$ cat config.mk
export PLATFORM = ihp-sg13g2
export DESIGN_NAME = display_scan_driver
export DESIGN_NICKNAME = d
export VERILOG_FILES = /design/src/rtl/display_scan_driver_pkg.sv /design/src/rtl/display_scan_driver_hex_to_7seg.sv /design/src/rtl/display_scan_driver.sv
export SDC_FILE = /design/constraint.sdc
export NUM_CORES = 1
export LEC_CHECK = 0
export BUFFER_PORTS_ARGS = -buffer_cell sg13g2_buf_2
export CORE_MARGIN = 30
export CORE_UTILIZATION = 45
export CTS_CLUSTER_DIAMETER = 40
export DETAILED_ROUTE_END_ITERATION = 16
export PLACE_DENSITY = 0.71
export SLEW_MARGIN = 15
export SYNTH_ARGS = -nofsm -noshare
export SYNTH_HDL_FRONTEND = slang
export SYNTH_SLANG_ARGS = --single-unit
$ cat constraint.sdc
create_clock -name Clk -period 1.4 [get_ports Clk]
set_clock_uncertainty 0.1 [all_clocks]
set_input_delay 0.14 -clock Clk [delete_from_list [all_inputs] [get_ports Clk]]
set_output_delay 0.14 -clock Clk [all_outputs]
set_load 0.05 [all_outputs]
$ cat src/rtl/display_scan_driver_pkg.sv
// disp_pkg: constants shared by the display scan driver and its decoder.
//   - MODE_* : which snapshot word is shown (PC, WriteData, HI, LO)
//   - deb_state_e : debounce FSM state encoding
//   - SEG_BLANK / AN_OFF : all segments and all anodes off (active-low)
package disp_pkg;

  localparam logic [1:0] MODE_PC = 2'd0;
  localparam logic [1:0] MODE_WD = 2'd1;
  localparam logic [1:0] MODE_HI = 2'd2;
  localparam logic [1:0] MODE_LO = 2'd3;

  typedef enum logic [1:0] {
    DEB_IDLE         = 2'd0,
    DEB_PRESS_WAIT   = 2'd1,
    DEB_PRESSED      = 2'd2,
    DEB_RELEASE_WAIT = 2'd3
  } deb_state_e;

  localparam logic [6:0] SEG_BLANK = 7'h7F;
  localparam logic [7:0] AN_OFF    = 8'hFF;

endpackage

$ cat src/rtl/display_scan_driver_hex_to_7seg.sv
// hex_to_7seg: combinational hex digit decoder.
//   nibble : 4-bit value 0-F
//   seg    : {g,f,e,d,c,b,a}, active-low; b and d drawn lower-case
module hex_to_7seg
  import disp_pkg::*;
(
  input  logic [3:0] nibble,
  output logic [6:0] seg
);

  always_comb begin
    seg = SEG_BLANK;
    unique case (nibble)
      4'h0: seg = 7'h40;
      4'h1: seg = 7'h79;
      4'h2: seg = 7'h24;
      4'h3: seg = 7'h30;
      4'h4: seg = 7'h19;
      4'h5: seg = 7'h12;
      4'h6: seg = 7'h02;
      4'h7: seg = 7'h78;
      4'h8: seg = 7'h00;
      4'h9: seg = 7'h10;
      4'hA: seg = 7'h08;
      4'hB: seg = 7'h03;
      4'hC: seg = 7'h46;
      4'hD: seg = 7'h21;
      4'hE: seg = 7'h06;
      4'hF: seg = 7'h0E;
      default: seg = SEG_BLANK;
    endcase
  end

endmodule

$ cat src/rtl/display_scan_driver.sv
// display_scan_driver: scans one of four captured 32-bit processor words onto an
// 8-digit multiplexed seven-segment display.
//   Clk           system clock (rising edge)
//   Rst           asynchronous active-low reset
//   PC_in, WriteData_in, HiReg_in, LoReg_in : words that can be displayed
//   ModeBtn       raw push-button, cycles Mode
//   Freeze        while high the captured words hold
//   Seg, An, Dp   registered active-low segment / anode / decimal-point drives
//   Mode          currently selected word (0=PC 1=WD 2=HI 3=LO)
// Build option: DISP_DEBOUNCE_EN compiles in the debounce FSM; without it Mode
// steps on every synchronized rising edge of ModeBtn.
module display_scan_driver
  import disp_pkg::*;
#(
  parameter int REFRESH_DIV     = 100000,
  parameter int DEBOUNCE_CYCLES = 1000000
) (
  input  logic        Clk,
  input  logic        Rst,
  input  logic [31:0] PC_in,
  input  logic [31:0] WriteData_in,
  input  logic [31:0] HiReg_in,
  input  logic [31:0] LoReg_in,
  input  logic        ModeBtn,
  input  logic        Freeze,
  output logic [6:0]  Seg,
  output logic [7:0]  An,
  output logic        Dp,
  output logic [1:0]  Mode
);

  localparam int RW = (REFRESH_DIV > 2) ? $clog2(REFRESH_DIV) : 1;

  // Snapshot registers, indexed by mode value.
  logic [31:0] word_in  [4];
  logic [31:0] snap_reg [4];

  assign word_in[0] = PC_in;
  assign word_in[1] = WriteData_in;
  assign word_in[2] = HiReg_in;
  assign word_in[3] = LoReg_in;

  generate
    for (genvar gi = 0; gi < 4; gi++) begin : g_snap
      always_ff @(posedge Clk or negedge Rst) begin
        if (!Rst)        snap_reg[gi] <= '0;
        else if (!Freeze) snap_reg[gi] <= word_in[gi];
      end
    end
  endgenerate

  // Refresh counter and digit index.
  logic [RW-1:0] refresh_cnt_reg;
  logic [2:0]    idx_reg;
  logic          tick;

  assign tick = (refresh_cnt_reg == RW'(REFRESH_DIV - 1));

  always_ff @(posedge Clk or negedge Rst) begin
    if (!Rst) begin
      refresh_cnt_reg <= '0;
      idx_reg         <= '0;
    end else if (tick) begin
      refresh_cnt_reg <= '0;
      idx_reg         <= idx_reg + 3'd1;
    end else begin
      refresh_cnt_reg <= refresh_cnt_reg + RW'(1);
    end
  end

  // Button synchronizer; only btn_sync_reg[1] is used downstream.
  logic [1:0] btn_sync_reg;
  logic       btn_synced;
  logic [1:0] mode_reg;

  always_ff @(posedge Clk or negedge Rst) begin
    if (!Rst) btn_sync_reg <= '0;
    else      btn_sync_reg <= {btn_sync_reg[0], ModeBtn};
  end

  assign btn_synced = btn_sync_reg[1];

`ifdef DISP_DEBOUNCE_EN
  localparam int DW = (DEBOUNCE_CYCLES > 2) ? $clog2(DEBOUNCE_CYCLES) : 1;

  deb_state_e    deb_state_reg;
  logic [DW-1:0] deb_cnt_reg;
  logic          deb_done;

  assign deb_done = (deb_cnt_reg == DW'(DEBOUNCE_CYCLES - 1));

  // Counter runs only in the two wait states and clears on every transition.
  always_ff @(posedge Clk or negedge Rst) begin
    if (!Rst) begin
      deb_state_reg <= DEB_IDLE;
      deb_cnt_reg   <= '0;
      mode_reg      <= MODE_PC;
    end else begin
      unique case (deb_state_reg)
        DEB_IDLE: begin
          deb_cnt_reg <= '0;
          if (btn_synced) deb_state_reg <= DEB_PRESS_WAIT;
        end
        DEB_PRESS_WAIT: begin
          if (!btn_synced) begin
            deb_state_reg <= DEB_IDLE;
            deb_cnt_reg   <= '0;
          end else if (deb_done) begin
            deb_state_reg <= DEB_PRESSED;
            deb_cnt_reg   <= '0;
            mode_reg      <= mode_reg + 2'd1;
          end else begin
            deb_cnt_reg <= deb_cnt_reg + DW'(1);
          end
        end
        DEB_PRESSED: begin
          deb_cnt_reg <= '0;
          if (!btn_synced) deb_state_reg <= DEB_RELEASE_WAIT;
        end
        DEB_RELEASE_WAIT: begin
          if (btn_synced) begin
            deb_state_reg <= DEB_PRESSED;
            deb_cnt_reg   <= '0;
          end else if (deb_done) begin
            deb_state_reg <= DEB_IDLE;
            deb_cnt_reg   <= '0;
          end else begin
            deb_cnt_reg <= deb_cnt_reg + DW'(1);
          end
        end
        default: begin
          deb_state_reg <= DEB_IDLE;
          deb_cnt_reg   <= '0;
        end
      endcase
    end
  end
`else
  logic btn_prev_reg;

  always_ff @(posedge Clk or negedge Rst) begin
    if (!Rst) begin
      btn_prev_reg <= 1'b0;
      mode_reg     <= MODE_PC;
    end else begin
      btn_prev_reg <= btn_synced;
      if (btn_synced && !btn_prev_reg) mode_reg <= mode_reg + 2'd1;
    end
  end
`endif

  assign Mode = mode_reg;

  // Digit selection and decode.
  logic [31:0] sel_word;
  logic [3:0]  nibble;
  logic [6:0]  glyph;

  always_comb begin
    sel_word = snap_reg[0];
    unique case (mode_reg)
      MODE_PC: sel_word = snap_reg[0];
      MODE_WD: sel_word = snap_reg[1];
      MODE_HI: sel_word = snap_reg[2];
      MODE_LO: sel_word = snap_reg[3];
      default: sel_word = snap_reg[0];
    endcase
  end

  assign nibble = sel_word[{idx_reg, 2'b00} +: 4];

  hex_to_7seg u_dec (
    .nibble (nibble),
    .seg    (glyph)
  );

  // Registered display drives.
  logic [6:0] seg_reg;
  logic [7:0] an_reg;
  logic       dp_reg;

  always_ff @(posedge Clk or negedge Rst) begin
    if (!Rst) begin
      seg_reg <= SEG_BLANK;
      an_reg  <= AN_OFF;
      dp_reg  <= 1'b1;
    end else begin
      seg_reg <= glyph;
      an_reg  <= ~(8'b1 << idx_reg);
      dp_reg  <= !((idx_reg == 3'd0) && Freeze);
    end
  end

  assign Seg = seg_reg;
  assign An  = an_reg;
  assign Dp  = dp_reg;

endmodule
==> results.md, run 1 <==
- Syn Inst Count: 577
- P per Cell Area: 774 nW/um^2
- Die span in y: 238 um
- Detailed-routed wire length on Metal4: 850 um
- Max-slew violations: 0
- Comb pwr share: 0.228
- NumNets Final: 1172
- Clock Path Buffers: 3
- Core Region: 30800 sq um
- Residual DRC: 0
- Max cap viols: 0
- TritonCTS clock tree: done
- Pint: 12.5 mW
- Final ANT Viol Nets: 0
- Initial antenna violation count: 0
- Synthesized cell area: 14200 sq um
- Gr usage total: 0.0794
- Grt ovf: 0
- Slew @ Worst Pin: 0.247 ns
- Outcome: complete, but fails checks
- Gpl congestion: 0.556
- R2R depth: 12
- Clock power share: 0.315
- Worst reg2reg setup slack: -0.36 ns
- WL Metal3: 14.3 mm
- Fmax achieved: 0.568 GHz
- Largest net degree at the start of global routing: 17
- Inserted Diodes: 0
- Synth warn: 1
- Post-synthesis register bit count: 169
- # IOs: 150
- Register area share after synthesis: 0.583
- Avg Synthesized Cell Area: 24.6 sq um
- Die W: 238 um
- Most frequent cells in the layout: mux2_1, buf_2, dfrbpq_1
- RR Endpoint: Seg[0]$_DFF_PN1_
- Metal2 Wirelength: 19.1 mm
- H-tree depth: 5
- Unrepaired setup endpoints after global routing: yes
- Required @ worst endpoint: 1.55 ns
- Die area: 56500 sq um
- DR pass1 iterations: 7
- CP Capture Type: register
- 1st-iter DRT viols: 238
- Register area: 8280 sq um
- Sw Ratio: 0.209
- Largest register FFs: 128
- Final worst slack: -0.360 ns
- Top FF cell, synth: dfrbpq_1
- Post-route minimum period: 1.76 ns
- Switching Power: 3.30 mW
- Row count: 46
- Crit start category: register
- WP data arrival: 1.91 ns
- Clk Latency, worst-skew pair: 0.38 ns
- Leakage: 870 nW
- Dpl ws: -0.335 ns
- Clock slew at reported path FFs: 0.03 ns
- # setup viols final: 7
- Area Overhead vs Synth: 43.7%
- Critical path type: register to register
- Final Hold Fails: 0
- Leading cell type in the layout, fill and taps excluded: mux2_1
- Hold Path Class: input pin to async pin
- Reg power frac: 0.457
- R2r startpoint: Mode[1]$_DFFE_PN0P_
- Tapcell Cnt: 0
- Worst Hold Margin: 0.0464 ns
- Vias/cell: 5.90
- Clock Sinks: 169
- PortBufs: 149
- Multi-input logic area: 5330 sq um
- Starting density of the core: 0.461
- Failing checks: max-fanout violations, negative setup slack
- Post-Route Utilization: 0.662
- Share of cells above drive strength 1: 0.244
- Slew margin rel.: 0.901
- Layout fillers: 1288
- Max-fanout violation count: 1
- Vias in the first global route: 6768
- HPWL after detailed placement: 25.6 mm
- CP max FO: 8
- Vias: 6187
- Crit share post-route: 1.26
- Syn nets: 709
- Global-route wire length before repair: 50.9 mm
- WL final: 34.3 mm
- TritonCTS buffer count: 49
- Average routed wire per standard cell: 32.8 um
- Maximum VDD drop: 7710 uV
- Netlist cell types: 34
- Root buffer selected by CTS: buf_8
-- how the worst max path moves through the flow --
stage / from / to / slack (ns) / depth (start not counted)
floorplan: Mode[1]$_DFFE_PN0P_ / Seg[1]$_DFF_PN1_ / -0.22 / 10
global placement: Mode[1]$_DFFE_PN0P_ / Seg[1]$_DFF_PN1_ / -0.30 / 9
detailed placement: Mode[1]$_DFFE_PN0P_ / Seg[5]$_DFF_PN1_ / -0.33 / 10
CTS: Mode[1]$_DFFE_PN0P_ / Seg[1]$_DFF_PN1_ / -0.33 / 10
global route: Mode[1]$_DFFE_PN0P_ / Seg[0]$_DFF_PN1_ / -0.53 / 12
finish: Mode[1]$_DFFE_PN0P_ / Seg[0]$_DFF_PN1_ / -0.36 / 12
-- cell usage after synthesis (all sizes together), types with 6 or more instances --
| cell type | count | share of area |
|---|---|---|
| and2 | 9 | 0.0058 |
| mux2 | 174 | 0.22 |
| nand2b | 13 | 0.0083 |
| buf | 38 | 0.033 |
| dfrbpq | 169 | 0.58 |
| mux4 | 14 | 0.038 |
| a22oi | 10 | 0.0076 |
| inv | 24 | 0.0093 |
| xnor2 | 16 | 0.016 |
| nand3 | 10 | 0.0064 |
| a21oi | 7 | 0.0045 |
| nor2 | 20 | 0.010 |
| and4 | 6 | 0.0061 |
| nand2 | 20 | 0.010 |
| nor3 | 10 | 0.0069 |
| a221oi | 6 | 0.0061 |
-- worst max-delay path: stages, from the launching register on --
cell and delay, ns:
dfrbpq_2 0.23, buf_1 0.10, buf_8 0.09, buf_1 0.09, buf_2 0.10, mux4_1 0.15
mux2_1 0.12, nand2b_1 0.05, nand3_1 0.14, buf_1 0.13, and3_1 0.10, or4_1 0.16
and3_1 0.08
-- kinds of logic after synthesis --
group	Yosys count	synth area share
simple gates	110	0.0721
mux	188	0.260
compound gates	29	0.0223
flops	169	0.583
xor+xnor	19	0.0194
buf+inv	62	0.0428
-- metrics by stage --
stage                     power, mW  setup TNS [ns]  cells  instance area (sq um)
after floorplan                9.44           -1.20    577                  14300
after global placement         10.2           -1.83    843                  16500
after detailed placement       10.3           -2.22    843                  16500
after CTS                      15.7           -2.14   1042                  20300
after global routing           16.3           -3.59   1048                  20400
final                          15.8           -2.42   1048                  20400
-- power groups by stage --
| stage | logic (mW) | clock network, mW | registers (mW) |
|---|---|---|---|
| floorplan | 2.24 | 0 | 7.20 |
| detailed placement | 3.04 | 0 | 7.26 |
| CTS | 3.49 | 5.00 | 7.22 |
| global route | 3.82 | 5.23 | 7.25 |
| finish | 3.59 | 4.98 | 7.22 |
| global placement | 2.93 | 0 | 7.26 |
-- per-layer routing --
layer,global-route usage,part of all wire,vias up
Metal3,0.120,0.42,136
Metal2,0.205,0.56,2888
Metal5,0,0,-
Metal4,0.00167,0.025,0
Metal1,-,-,3163
-- final cells by class --
| cell class | count | area share |
|---|---|---|
| timing repair buffer | 450 | 0.249 |
| clock inverter | 9 | 0.00240 |
| inverter | 24 | 0.00667 |
| sequential | 169 | 0.406 |
| clock buffer | 50 | 0.0741 |
| multi-input combinational | 346 | 0.262 |
-- what timing repair did --
item / CTS / global route
endpoints found under the hold margin: 129 / 0
pin swaps: 13 / 6
setup buffers: 9 / 8
setup endpoints to repair: 7 / 11
resized for setup: 11 / 3
hold buffers: 131 / 0
(Power assumes the default switching activity.)
==> run 2, diff against run 1 <==
SETUP_SLACK_MARGIN = 0.3   (was not set)
==> run 2 against run 1 <==
  * The run still ends with max-fanout violations, negative setup slack unresolved
  * Maximum frequency increased by 1.6%
  * Final area up 1.1%
  * Register-to-register slack better by 0.03 ns
  * Combinational power up 6.1%
  * Final cell count about the same
  * Sequential share of layout area is 0.38 points lower
  * Largest power group unchanged
  * Critical path depth down 3
  * Critical path type unchanged
==> results.md, run 2 (synthesis gave the netlist of run 1 again) <==
- Highest Signal Layer: Metal4 (unchanged)
- Most frequent cells in the layout: buf_2, mux2_1, dfrbpq_1 (was mux2_1, buf_2, dfrbpq_1)
- Unrepaired setup endpoints after global routing: yes (unchanged)
- Clock Path Buffers: 3 (unchanged)
- NumNets Final: 1170 (was 1172)
- Maximum VDD drop: 18700 uV (was 7710 uV)
- Tapcell Cnt: 0 (unchanged)
- CP Capture Type: register (unchanged)
- Largest net degree at the start of global routing: 17 (unchanged)
- CP max stage cell: dfrbpq_2 (unchanged)
- # IOs: 150 (unchanged)
- HPWL after detailed placement: 24.6 mm (was 25.6 mm)
- Final ANT Viol Nets: 0 (unchanged)
- Share of cells above drive strength 1: 0.275 (was 0.244)
- Layout fillers: 1279 (was 1288)
- Average routed wire per standard cell: 32.7 um (was 32.8 um)
- Core Region: 30800 sq um (unchanged)
- Required @ worst endpoint: 1.53 ns (was 1.55 ns)
- Area Overhead vs Synth: 45.2% (was 43.7%)
- Die W: 238 um (unchanged)
- Vias/cell: 5.91 (was 5.90)
- TritonCTS clock tree: done (unchanged)
- Vias in the first global route: 6740 (was 6768)
- Max-slew violations: 0 (unchanged)
- WL Metal3: 14.7 mm (was 14.3 mm)
- Gr usage total: 0.0786 (was 0.0794)
- H-tree depth: 5 (unchanged)
- Fmax achieved: 0.577 GHz (was 0.568 GHz)
- Clock Sinks: 169 (unchanged)
- # setup viols final: 7 (unchanged)
- Max-fanout violation count: 1 (unchanged)
- Hold Path Class: input pin to async pin (unchanged)
- WL final: 34.2 mm (was 34.3 mm)
- Die span in y: 238 um (unchanged)
- Starting density of the core: 0.461 (unchanged)
- Setup TNS: -2.12 ns (was -2.42 ns)
- Leading cell type in the layout, fill and taps excluded: buf_2 (was mux2_1)
- Initial antenna violation count: 0 (unchanged)
- Final Hold Fails: 0 (unchanged)
- Crit share post-route: 1.24 (was 1.26)
- Metal2 Wirelength: 18.7 mm (was 19.1 mm)
- DR pass1 iterations: 4 (was 7)
- Row count: 46 (unchanged)
- Critical path type: register to register (unchanged)
- TritonCTS buffer count: 49 (unchanged)
- PortBufs: 149 (unchanged)
- CP max FO: 7 (was 8)
- WP data arrival: 1.86 ns (was 1.91 ns)
- Detailed-routed wire length on Metal4: 911 um (was 850 um)
- 1st-iter DRT viols: 223 (was 238)
- Grt ovf: 0 (unchanged)
- Failing checks: max-fanout violations, negative setup slack (unchanged)
- P per Cell Area: 779 nW/um^2 (was 774 nW/um^2)
- Max stage delay on crit path: 0.23 ns (about the same)
- Final worst slack: -0.332 ns (was -0.360 ns)
- Global-route wire length before repair: 50.9 mm (about the same)
- Clock slew at reported path FFs: 0.03 ns (about the same)
- Leakage: 860 nW (was 870 nW)
- Gpl congestion: 0.556 (about the same)
- Crit start category: register (unchanged)
- Placed Cells incl. Taps: 825 (was 843)
- Residual DRC: 0 (unchanged)
- Critical-path cell list: buf_8, buf_8, mux2_1, nor2_1, or4_1, a22oi_1, nand2_1, nor2_1, a221oi_1 (was buf_1, buf_8, buf_1, buf_2, mux4_1, mux2_1, nand2b_1, nand3_1, buf_1, and3_1, or4_1, and3_1)
- Worst Hold Margin: 0.0397 ns (was 0.0464 ns)
- Outcome: complete, but fails checks (unchanged)
- Post-route minimum period: 1.73 ns (was 1.76 ns)
- Vias: 6193 (was 6187)
- Clk Latency, worst-skew pair: 0.37 ns (was 0.38 ns)
- Final Non-Filler Cells: 1047 (was 1048)
- Slew margin rel.: 0.904 (was 0.901)
- Inserted Diodes: 0 (unchanged)
- Max cap viols: 0 (unchanged)
- Die area: 56500 sq um (unchanged)
- Largest register FFs: 128 (unchanged)
- Slew @ Worst Pin: 0.240 ns (was 0.247 ns)
- Root buffer selected by CTS: buf_8 (unchanged)
## run 2: cell types whose count changed in the layout (fill, tap and decap cells not counted), moves of 4 or more
cell / previous run / this run
buf_1: 128 / 116
buf_2: 170 / 177
nand2_1: 19 / 12
nand2_2: 1 / 8
dfrbpq_1: 166 / 160
dfrbpq_2: 3 / 9
buf_16: 16 / 20
## run 2: power breakdown
part	switching, mW	internal [mW]	total, mW
clock network	1.62	3.42	5.04
logic	1.56	2.25	3.81
registers	0.197	7.01	7.21
total	3.38	12.7	16.1
## run 2: through the flow
| stage | instance area (sq um) | utilization | power (mW) | worst slack (ns) |
|---|---|---|---|---|
| 4_1_cts | 20300 | 0.661 | 15.8 | -0.284 |
| 2_1_floorplan | 14300 | - | 9.45 | -0.219 |
| 3_3_place_gp | 16300 | 0.531 | 10.2 | -0.256 |
| 3_5_place_dp | 16300 | 0.531 | 10.3 | -0.350 |
| 6_report | 20600 | 0.669 | 16.1 | -0.332 |
| 5_1_grt | 20600 | 0.669 | 16.6 | -0.371 |
## run 2: cell type report
type,count,area [sq um],share of cell area
Sequential cell,169,8300,0.403
Inverter,24,132,0.00643
Multi-Input combinational cell,346,5390,0.261
Clock buffer,51,1520,0.0737
Clock inverter,9,49.0,0.00238
Timing Repair Buffer,448,5220,0.253
## run 2: routing by layer
layer | track usage | up-vias
Metal3 | 0.121 | 118
Metal1 | - | 3135
Metal5 | 0 | -
Metal4 | 0.00386 | 0
Metal2 | 0.198 | 2940
## run 2: final timing paths
path	slack, ns	startpoint	end	cells past startpoint
setup / recovery	-0.33	Mode[1]$_DFFE_PN0P_	Seg[5]$_DFF_PN1_	9
hold / removal	0.04	Rst	snap_reg[48]$_DFFE_PN0N_	2
setup reg to reg	-0.33	Mode[1]$_DFFE_PN0P_	Seg[5]$_DFF_PN1_	9
hold reg to reg	0.10	btn_sync_reg[0]$_DFF_PN0_	btn_sync_reg[1]$_DFF_PN0_	0
max in group asynchronous	0.72	Rst	snap_reg[17]$_DFFE_PN0N_	3
min in group Clk	0.07	Freeze	snap_reg[65]$_DFFE_PN0N_	3
## run 2: repair_timing
action / CTS / global route
setup buffers: 17 / 16
gates resized for setup: 33 / 20
hold endpoints to repair: 129 / 0
setup endpoints to repair: 22 / 24
hold buffers: 129 / 0
pin swaps: 15 / 15
## run 2: critical path: cells and delay by family (launching register included)
kind	cells	cell delay (ns)
AOI/OAI and AO/OA	2	0.27
muxes	1	0.14
DFF	1	0.23
buffers and inverters	2	0.21
and+or+nand+nor	4	0.63
==> run 3, diff against run 2 <==
PLACE_DENSITY = 0.82   (was 0.71)
clock period = 1.39 ns   (was 1.4 ns; I/O delays follow)
==> run 3 against run 2 <==
  * Sequential cell count is the same
  * Global-route usage grew 0.37 points
  * Highest routed layer unchanged
  * Die area is the same
  * Largest cell class unchanged
  * Final cell count grew 0.96%
  * Final area grew 0.44%
  * Critical endpoint unchanged
  * Sequential share of layout area shrank 0.17 points
  * Largest power group unchanged
  * Maximum frequency is essentially flat
  * The flow still finishes with violations (max-fanout violations, negative setup slack)
  * Worst setup slack lost 0.011 ns
  * Critical path depth grew 1
  * First-iteration DRC count grew 45%
==> results.md, run 3 (synthesis gave the netlist of run 1 again) <==
- NumNets Final: 1180 (was 1170)
- Initial antenna violation count: 0 (unchanged)
- Setup TNS: -2.13 ns (was -2.12 ns)
- Final Hold Fails: 0 (unchanged)
- Critical path type: register to register (unchanged)
- Share of cells above drive strength 1: 0.274 (was 0.275)
- Average routed wire per standard cell: 34.0 um (was 32.7 um)
- Max-fanout violation count: 1 (unchanged)
- WP data arrival: 1.86 ns (about the same)
- Failing checks: max-fanout violations, negative setup slack (unchanged)
- Outcome: complete, but fails checks (unchanged)
- Worst Hold Margin: 0.0741 ns (was 0.0397 ns)
- TritonCTS buffer count: 49 (unchanged)
- Slew @ Worst Pin: 0.263 ns (was 0.240 ns)
- 1st-iter DRT viols: 324 (was 223)
- WL final: 35.9 mm (was 34.2 mm)
- Post-Route Utilization: 0.672 (was 0.669)
- Clock Sinks: 169 (unchanged)
- Leakage: 854 nW (was 860 nW)
- Final worst slack: -0.343 ns (was -0.332 ns)
- Clk Latency, worst-skew pair: 0.37 ns (about the same)
- CP Capture Type: register (unchanged)
- CP max FO: 6 (was 7)
- Root buffer selected by CTS: buf_8 (unchanged)
- Crit start category: register (unchanged)
- Final Non-Filler Cells: 1057 (was 1047)
- Largest net degree at the start of global routing: 17 (unchanged)
- Most frequent cells in the layout: buf_2, mux2_1, dfrbpq_1 (unchanged)
- Maximum VDD drop: 8970 uV (was 18700 uV)
- Grt ovf: 0 (unchanged)
- P per Cell Area: 784 nW/um^2 (was 779 nW/um^2)
- Final ANT Viol Nets: 0 (unchanged)
- Slew margin rel.: 0.895 (was 0.904)
- Inserted Diodes: 0 (unchanged)
- Residual DRC: 0 (unchanged)
- Required @ worst endpoint: 1.52 ns (was 1.53 ns)
- H-tree depth: 5 (unchanged)
- Clock slew at reported path FFs: 0.03 ns (about the same)
- DR pass1 iterations: 4 (unchanged)
- Row count: 46 (unchanged)
- Post-route minimum period: 1.73 ns (about the same)
- Vias in the first global route: 6779 (was 6740)
- Die area: 56500 sq um (unchanged)
- Die span in y: 238 um (unchanged)
- Clock Path Buffers: 3 (unchanged)
- # setup viols final: 7 (unchanged)
- Max cap viols: 0 (unchanged)
- Largest register FFs: 128 (unchanged)
- Leading cell type in the layout, fill and taps excluded: buf_2 (unchanged)
- HPWL after detailed placement: 23.8 mm (was 24.6 mm)
- Gpl congestion: 0.555 (was 0.556)
- Gr usage total: 0.0823 (was 0.0786)
- Vias/cell: 5.93 (was 5.91)
- Core Region: 30800 sq um (unchanged)
- Area Overhead vs Synth: 45.8% (was 45.2%)
- Layout fillers: 1285 (was 1279)
- TritonCTS clock tree: done (unchanged)
- Fmax achieved: 0.577 GHz (about the same)
- Placed Cells incl. Taps: 831 (was 825)
- PortBufs: 149 (unchanged)
- Die W: 238 um (unchanged)
- Tapcell Cnt: 0 (unchanged)
- Crit share post-route: 1.25 (was 1.24)
- Vias: 6269 (was 6193)
- # IOs: 150 (unchanged)
- Max-slew violations: 0 (unchanged)
- Unrepaired setup endpoints after global routing: yes (unchanged)
- Global-route wire length before repair: 52.4 mm (was 50.9 mm)
- Hold Path Class: input pin to register (was input pin to async pin)
- Starting density of the core: 0.461 (unchanged)
-- run 3: cell types whose count changed in the layout (fill, tap and decap cells not counted), sizes merged --
cell / delta
buf: +8
dlygate4sd3: +2
-- run 3: layout make-up --
cell class / instances / area [sq um] / share of cell area
Clock inverter: 9 / 49.0 / 0.00237
Multi-Input combinational cell: 346 / 5410 / 0.261
Timing Repair Buffer: 458 / 5290 / 0.256
Clock buffer: 51 / 1520 / 0.0734
Inverter: 24 / 132 / 0.00640
Sequential cell: 169 / 8300 / 0.401
-- run 3: per-stage QoR --
step,power (mW),cell area (sq um),setup WS [ns]
floorplan,9.51,14300,-0.229
global placement,10.2,16300,-0.252
detailed placement,10.3,16300,-0.293
CTS,16.0,20500,-0.262
global route,16.8,20700,-0.421
finish,16.2,20700,-0.343
-- run 3: per-layer routing --
| metal | global-route usage | wire length [um] | up-vias |
|---|---|---|---|
| Metal5 | 0 | 0 | - |
| Metal4 | 0.00220 | 980 | 0 |
| Metal2 | 0.219 | 20500 | 2965 |
| Metal1 | - | - | 3173 |
| Metal3 | 0.119 | 14400 | 131 |
-- run 3: power by group --
part	total (mW)	switching, mW	internal [mW]
combinational	3.89	1.59	2.30
sequential	7.26	0.192	7.06
clock	5.09	1.64	3.45
-- run 3: repair_timing --
item	CTS	global route
endpoints found under the hold margin	132	0
setup endpoints to repair	22	24
setup buffers	23	12
gates resized for setup	35	25
pin swaps	23	19
hold buffers	131	0
-- run 3: path summary, 6_finish.rpt --
| check | from | end | slack (ns) | cells past startpoint |
|---|---|---|---|---|
| max in group asynchronous | Rst | snap_reg[115]$_DFFE_PN0N_ | 0.62 | 4 |
| worst max register to register | Mode[1]$_DFFE_PN0P_ | Seg[5]$_DFF_PN1_ | -0.34 | 10 |
| worst min register to register | btn_sync_reg[0]$_DFF_PN0_ | btn_sync_reg[1]$_DFF_PN0_ | 0.09 | 0 |
| min in group asynchronous | Rst | snap_reg[86]$_DFFE_PN0N_ | 0.09 | 2 |
| worst min-delay path | Freeze | snap_reg[10]$_DFFE_PN0N_ | 0.07 | 3 |
| worst max-delay path | Mode[1]$_DFFE_PN0P_ | Seg[5]$_DFF_PN1_ | -0.34 | 10 |
-- run 3: critical path, stage by stage (launching register included) --
cell	delay [ns]
dfrbpq_2	0.21
buf_8	0.10
buf_16	0.08
mux2_1	0.16
mux4_1	0.20
a22oi_1	0.16
buf_1	0.11
and3_1	0.14
nand3_1	0.09
buf_4	0.11
a221oi_1	0.14
